<file path="src/rtl/seq_divider_pkg.sv">
// seq_divider_pkg: shared FSM encodings and constants for the sequential divider
package seq_divider_pkg;
   localparam int DEF_W = 32;
   localparam logic [1:0] S_IDLE = 2'd0;
   localparam logic [1:0] S_RUN  = 2'd1;
   localparam logic [1:0] S_FIN  = 2'd2;
   localparam logic [63:0] DBZ_QUO = '1;
endpackage

</file>
<file path="src/rtl/seq_divider_if.sv">
// seq_divider_if: request/result bundle between a requester and the divider
interface seq_divider_if
   import seq_divider_pkg::*;
#(parameter int W = DEF_W);
   logic         start;
   logic [W-1:0] dividend;
   logic [W-1:0] divisor;
   logic [W-1:0] quotient;
   logic [W-1:0] remainder;
   logic         busy;
   logic         done;
   logic         div_by_zero;
   modport master(output start, dividend, divisor, input quotient, remainder, busy, done, div_by_zero);
   modport slave(input start, dividend, divisor, output quotient, remainder, busy, done, div_by_zero);
endinterface

</file>
<file path="src/rtl/seq_divider_div_step.sv">
// div_step: one combinational radix-2 restoring division step
module div_step #(parameter int W = 32) (
   input  logic [W:0]   i_rem,
   input  logic [W-1:0] i_div,
   input  logic         i_bit,
   output logic [W:0]   o_rem,
   output logic         o_qbit
);
   logic [W:0]   w_sh;
   logic [W+1:0] w_diff;
   // a set i_rem MSB means the true shifted value exceeds any divisor
   always_comb begin
      w_sh   = {i_rem[W-1:0], i_bit};
      w_diff = {1'b0, w_sh} - {2'b00, i_div};
      o_qbit = i_rem[W] | ~w_diff[W+1];
      o_rem  = o_qbit ? w_diff[W:0] : w_sh;
   end
endmodule

</file>
<file path="src/rtl/seq_divider.sv">
// seq_divider: W-cycle restoring unsigned divider with divide-by-zero bypass
module seq_divider
   import seq_divider_pkg::*;
#(parameter int W = DEF_W) (
   input logic          clk,
   input logic          rst,
   seq_divider_if.slave bus
);
   localparam int CW = $clog2(W);
   logic [1:0]    r_state;
   logic [W:0]    r_rem;
   logic [W-1:0]  r_quo;
   logic [W-1:0]  r_div;
   logic [W-1:0]  r_q_out;
   logic [W-1:0]  r_r_out;
   logic [CW-1:0] r_cnt;
   logic          r_dbz;
   logic [W:0]    w_rem_nxt;
   logic          w_qbit;
   div_step #(.W(W)) u_step (
      .i_rem (r_rem),
      .i_div (r_div),
      .i_bit (r_quo[W-1]),
      .o_rem (w_rem_nxt),
      .o_qbit(w_qbit)
   );
   // r_quo shifts dividend bits out the top while quotient bits enter the bottom
   always_ff @(posedge clk or posedge rst) begin
      if (rst) begin
         r_state <= S_IDLE;
         r_rem   <= '0;
         r_quo   <= '0;
         r_div   <= '0;
         r_q_out <= '0;
         r_r_out <= '0;
         r_cnt   <= '0;
         r_dbz   <= 1'b0;
      end else begin
         case (r_state)
            S_IDLE: if (bus.start) begin
               if (bus.divisor == '0) begin
                  r_state <= S_FIN;
                  r_q_out <= DBZ_QUO[W-1:0];
                  r_r_out <= bus.dividend;
                  r_dbz   <= 1'b1;
               end else begin
                  r_state <= S_RUN;
                  r_quo   <= bus.dividend;
                  r_div   <= bus.divisor;
                  r_rem   <= '0;
                  r_cnt   <= CW'(W - 1);
               end
            end
            S_RUN: begin
               r_rem <= w_rem_nxt;
               r_quo <= {r_quo[W-2:0], w_qbit};
               if (r_cnt == '0) begin
                  r_state <= S_FIN;
                  r_q_out <= {r_quo[W-2:0], w_qbit};
                  r_r_out <= w_rem_nxt[W-1:0];
                  r_dbz   <= 1'b0;
               end else begin
                  r_cnt <= r_cnt - CW'(1);
               end
            end
            default: r_state <= S_IDLE;
         endcase
      end
   end
   assign bus.quotient    = r_q_out;
   assign bus.remainder   = r_r_out;
   assign bus.div_by_zero = r_dbz;
   assign bus.busy        = (r_state != S_IDLE);
   assign bus.done        = (r_state == S_FIN);
endmodule

</file>
<file path="src/flat_wrapper.sv">
// flat-port wrapper written by rule: the top's interface ports become plain ports
module seq_divider_flat import seq_divider_pkg::*;
#(parameter int W = DEF_W)
  (clk, rst, bus_start, bus_dividend, bus_divisor, bus_quotient, bus_remainder, bus_busy, bus_done, bus_div_by_zero);
  seq_divider_if #(.W(W)) bus_i ();
  input logic clk;
  input logic rst;
  input wire logic [$bits(bus_i.start)-1:0] bus_start;
  input wire logic [$bits(bus_i.dividend)-1:0] bus_dividend;
  input wire logic [$bits(bus_i.divisor)-1:0] bus_divisor;
  output wire logic [$bits(bus_i.quotient)-1:0] bus_quotient;
  output wire logic [$bits(bus_i.remainder)-1:0] bus_remainder;
  output wire logic [$bits(bus_i.busy)-1:0] bus_busy;
  output wire logic [$bits(bus_i.done)-1:0] bus_done;
  output wire logic [$bits(bus_i.div_by_zero)-1:0] bus_div_by_zero;
  assign bus_i.start = bus_start;
  assign bus_i.dividend = bus_dividend;
  assign bus_i.divisor = bus_divisor;
  assign bus_quotient = bus_i.quotient;
  assign bus_remainder = bus_i.remainder;
  assign bus_busy = bus_i.busy;
  assign bus_done = bus_i.done;
  assign bus_div_by_zero = bus_i.div_by_zero;
  seq_divider #(.W(W)) u_core (.clk(clk), .rst(rst), .bus(bus_i));
endmodule
</file>
<file path="config.mk">
export PLATFORM = asap7
export DESIGN_NAME = seq_divider_flat
export DESIGN_NICKNAME = d
export VERILOG_FILES = /design/src/rtl/seq_divider_pkg.sv /design/src/rtl/seq_divider_if.sv /design/src/rtl/seq_divider_div_step.sv /design/src/rtl/seq_divider.sv /design/src/flat_wrapper.sv
export SDC_FILE = /design/constraint.sdc
export NUM_CORES = 1
export LEC_CHECK = 0
export ABC_AREA = 1
export BUFFER_PORTS_ARGS = -buffer_cell BUFx4_ASAP7_75t_R
export CAP_MARGIN = 10
export CORE_MARGIN = 1
export CORE_UTILIZATION = 60
export CORNER = WC
export CTS_BUF_LIST = BUFx4_ASAP7_75t_R BUFx8_ASAP7_75t_R
export DETAILED_ROUTE_END_ITERATION = 10
export HOLD_SLACK_MARGIN = 10.0
export PLACE_DENSITY = 0.87
export SLEW_MARGIN = 20
export SYNTH_ARGS = -nofsm -noshare
export SYNTH_HDL_FRONTEND = slang
export SYNTH_SLANG_ARGS = --single-unit
</file>
<file path="constraint.sdc">
# times in ps, capacitances in fF
create_clock -name clk -period 990 [get_ports clk]
set_input_delay 99 -clock clk [delete_from_list [all_inputs] [get_ports clk]]
set_output_delay 99 -clock clk [all_outputs]
set_load 1 [all_outputs]
</file>
# Yosys cells after proc, flatten, opt, wreduce, memory -nomap -nowiden
# Index checks and enable logic that the tools add are counted.
# W data, S select, Z words.
# totals
memories	0
elab_cells	57
latch_bits	0
regBits	169
mem_bits_rw	0
output_inout_bits	67
rom_bits	0
# op_classes
bitwise	3
n_lt_le_gt_ge	0
reduce_logical	10
n_shift	0
mux	27
add_sub_neg	2
multipliers	0
n_eq_ne	7
div_mod_pow	0
# op_table
cell	n
$mux W32	8
$pmux W32 S2	3
$mux W33	3
$pmux W33 S2	1
$sub A33 B32 Y34	1
$logic_not A32 Y1	1
$mux W5	3
$pmux W5 S2	1
$reduce_and A4 Y1	2
$mux W2	3
$ne A2 B2 Y1 const B	3
$reduce_and A3 Y1	2
$logic_not A5 Y1	1
$sub A5 B1 Y5 const B	1
$ne A2 B1 Y1 const B	2
$pmux W2 S2	1
$reduce_bool A2 Y1	2
$mux W1	3
$eq A2 B1 Y1 const B	1
$eq A2 B2 Y1 const B	1
$logic_not A2 Y1	1
$not A1 Y1	2
$pmux W1 S2	1
$reduce_and A2 Y1	1
$or A1 B1 Y1	1

# Longest topological paths before layout
# depth
ltp_word	6
mapped_depth	14
depth_no_buf	14

# Cells and area by module
# From an unflattened synthesis, not the netlist that was laid out.
# hier_totals
cells_unflattened	1648
hier_area_um2	198.550
# modules_own_cells
module	seq_area_each_um2	area_each_um2	cells_per_inst	n_inst
seq_divider	64.065	142.826	1068	1
div_step	0.000	55.725	580	1

# Worst setup path after synthesis
# OpenSTA, ideal clock, no wires.
# synth_timing
path_kind	register to register
startpoint	reg u_core.r_rem[19]
endpoint	reg u_core.r_r_out[16], in the netlist u_core.bus.remainder[16]
arrival_time_ps	517.3
required_ps	953.0
synth_period_minus_slack_ps	554.3
stages_incl_launch_ff	14
slack_ps	435.7
cell_sequence	DFFASRHQNx1 > INVx2 > NAND2x1 > NAND2x2 > NOR2x1 > NAND2x2 > NOR2x1 > NAND2x1 > OAI21x1 > BUFx6f > NOR2x2 > BUFx12f > AOI22x1 > AOI21x1
# synth_between
elab_chain_len	6
# synth_rtl
element	line	rtl
start: declaration	seq_divider.sv:11	logic [W:0] r_rem;
start signal: assignment	seq_divider.sv:55	r_rem <= w_rem_nxt;
$sub A33 B32 Y34	seq_divider_div_step.sv:14	w_diff = {1'b0, w_sh} - {2'b00, i_div};
$not A1 Y1	seq_divider_div_step.sv:15	o_qbit = i_rem[W] | ~w_diff[W+1];
$or A1 B1 Y1	seq_divider_div_step.sv:15	
$mux W33	seq_divider_div_step.sv:16	o_rem = o_qbit ? w_diff[W:0] : w_sh;
$mux W32	seq_divider.sv:57	if (r_cnt == '0) begin
$pmux W32 S2	seq_divider.sv:39	case (r_state)
end signal: assignment	seq_divider.sv:44	r_r_out <= bus.dividend;
end signal: assignment	seq_divider.sv:60	r_r_out <= w_rem_nxt[W-1:0];
end: declaration	seq_divider.sv:15	logic [W-1:0] r_r_out;
# No other way between the ends. The select of a mux whose other input is x is not followed.
# A chain may end at the register's enable or synchronous reset.

# Worst setup path in the final report
# layout_timing
startpoint	reg u_core.r_state[1]
endpoint	reg u_core.r_r_out[12], in the netlist u_core.bus.remainder[12]
# layout_between
elab_chain_len	3
word_cells_on_any_way	8
# layout_rtl
element	line	rtl
start: declaration	seq_divider.sv:10	logic [1:0] r_state;
start signal: assignment	seq_divider.sv:30	r_state <= S_IDLE;
start signal: assignment	seq_divider.sv:42	r_state <= S_FIN;
start signal: assignment	seq_divider.sv:47	r_state <= S_RUN;
$eq A2 B1 Y1 / $logic_not A2 Y1 (equally long branches)	seq_divider.sv:39	
$ne A2 B1 Y1 (no line), or another cell as far along	-	
$reduce_and A4 Y1 (no line)	-	
# Several ways; a longest one is shown, not always the timed one.

==> metrics.cfg <==
[setup_path]
startpoint=u_core.r_state[1]
cp.arrival_ps=880
cp.required_ps=1075
critPathLaunchType=register
end_kind=register
crit_path_max_fanout=81
reg2regPathDepth=10
r2r_setup_slack_ps=195
path_class=reg2reg
rr_startpoint=u_core.r_state[1]
r2r_end=u_core.bus.remainder[12]

[cts]
cts_buffer_depth=2
clkSinkCount=169
cts_buffers=17
cts_tree=built
clkTransAtPathRegs_ps=31
h-tree-depth=4
clock_latency_ps=122
clockRootBuffer=BUFx4
cts_resized=0

[min_path]
whs_path_depth=2
whs_endpoint=u_core.r_div[22]
holdCritPathClass=in2reg
holdCritStartpoint=bus_divisor[22]

[synthesis]
synth.area.top_cells=DFFASRHQNx1 (38%), NAND2x1 (8.8%), AOI21x1 (7.4%)
netlist_instances=1298
synthFlopType=DFFASRHQNx1
yosysWarnings=1
synth_area_leader_cell=DFFASRHQNx1
ys_seq_area_frac=0.3775
synth_async_sr_flop_share=1.000
yosysMostFrequentCell=INVx1
ys_seq_elements=169
syn-cell-area_um2=169.7
synth_common_cells=INVx1 (207), NAND2x1 (170), DFFASRHQNx1 (169)
ys_types=34
netlist.area_leader.share=0.3775
syn_area_per_cell_um2=0.1307

[flow_run]
cap_violations=0

[routing]
drc=0
antenna_left=0
firstDrtPassIters=4
drt_wl_total_mm=3.375
drt_iter0_markers=222
viasPerCell=6.896
vias=11870
wl_per_cell_um=1.961

[cells_and_area]
num-fill-cells=1416
antenna_cells=0
nNetsFinal=1654
layout-drive-gt1-share=0.2333
finish.utilization=0.7184
syn_to_final_growth_pct=16.70

[global_routing]
track_usage=0.1183
grt_pass1_vias=11280
gr-total-overflow=0
grt_first_pass_wirelength_mm=5.529
grt_max_degree=82

[floorplan]
dieArea_um2=354.1
io_pins=134
die_h_um=18.82
fp.dieW_um=18.82
core-area_um2=275.7
floorplan.initialDensity=0.6155
rows=61

[sta]
fmax_ghz=1.258
hold_viol_final=0
finalMaxSlewViolations=0
rsz0062_at_grt=false
tightest_slew_ps=235.8
slew_headroom=0.2631
finalClockSkew_ps=9.626
holdWs_ps=20.90
fin_crit_ps=794.8
setup_viol=0
fin_setup_tns_ps=0
fin_crit_sh=0.8028

[placed_design]
dp_hpwl_mm=2.614
port_buffers=133
gp_congestion=0.5794

[pwr]
power.total_mw=1.218
power_density_nw_per_um2=6149
irDropWorstVdd_mv=2.399
power.leakage_nw=1875

[run_status]
status=completed

==> cell type report <==
cell class | instances | area, um2 | share of cell area
clock inverters | 15 | 3.135 | 0.01583
clock buffers | 17 | 2.901 | 0.01465
multi-input cells | 868 | 92.39 | 0.4665
repair buffers | 147 | 15.03 | 0.07590
well taps | 122 | 3.558 | 0.01796
flip-flops and latches | 169 | 64.06 | 0.3235
tie cells | 169 | 7.392 | 0.03732
inverters | 214 | 9.579 | 0.04837
==> stage by stage <==
step	setup WS [ps]	std cells	instance area, um2
floorplan	79.36	1466	177.1
global route	164.6	1721	198.1
global placement	218.6	1684	191.5
CTS	200.3	1716	197.5
finish	195.2	1721	198.1
detailed placement	213.6	1684	191.5
==> per-layer routing <==
metal	wire (um)	up-vias	part of all wire	track usage
M1	-	4504	-	-
M4	414	89	0.12	0.03377
M3	1695	803	0.50	0.2383
M7	0	-	0	0
M5	92	0	0.027	0.02891
M2	1173	6472	0.35	0.2792
M6	0	0	0	0
==> layout by cell type (no fill, tap or decap), drive strengths merged <==
cell       count
DFFASRHQN    169
AOI22         52
NOR3           7
OA21          21
OAI21         88
OR2            7
OR4           10
AOI21        107
MAJ            4
FA             1
AND4           1
CKINVDC        7
TIEHI        169
XOR2          44
AOI211         1
NAND3         10
XNOR2         23
INV          222
OR3            2
NAND2        177
NOR2         140
AND3          21
BUF          164
AO21          73
AND2          79
==> sequential cells by signal, summed over array words and instances, names as in the netlist <==
| register | flops |
|---|---|
| u_core.bus.quotient | 32 |
| u_core.bus.remainder | 32 |
| u_core.bus.div_by_zero | 1 |
| u_core.r_quo | 32 |
| u_core.r_cnt | 5 |
| u_core.r_rem | 33 |
| u_core.r_div | 32 |
| u_core.r_state | 2 |
==> where the power goes <==
group	internal [mW]	switching (mW)	total (mW)	leakage, nW
combinational	0.330	0.445	0.777	1360
sequential	0.247	0.0713	0.319	427
clock	0.0536	0.0687	0.122	86.2
==> critical path, stage by stage (launching register included) <==
cell and delay, ps:
DFFASRHQNx1 96, INVx1 30, NOR2x1 110, INVx4 107
AO21x1 60, AND2x2 36, OAI21x1 13, BUFx6f 98
INVx2 99, AND2x2 61, AOI21x1 18
==> logic make-up after synthesis <==
kind of cell    after synthesis  synth area share
flops                       169            0.3775
simple gates                454            0.2464
xor+xnor                     67           0.06375
fa+ha+maj                     5          0.004296
compound gates              342            0.2300
buf+inv                     260           0.07784
other cells                   1         0.0002577
==> what timing repair did <==
action	4_1_cts	5_1_grt
endpoints found under the hold margin	0	3
hold buffers	0	3
setup buffers	0	0
==> how the worst max path moves through the flow <==
| stage | to | slack, ps |
|---|---|---|
| 2_1_floorplan | u_core.bus.div_by_zero | 79 |
| 3_3_place_gp | u_core.bus.remainder[15] | 219 |
| 3_5_place_dp | u_core.bus.remainder[12] | 214 |
| 4_1_cts | u_core.bus.remainder[12] | 200 |
| 5_1_grt | u_core.bus.remainder[10] | 165 |
| 6_report | u_core.bus.remainder[12] | 195 |
Note: power is estimated with default switching activity, not from simulation.
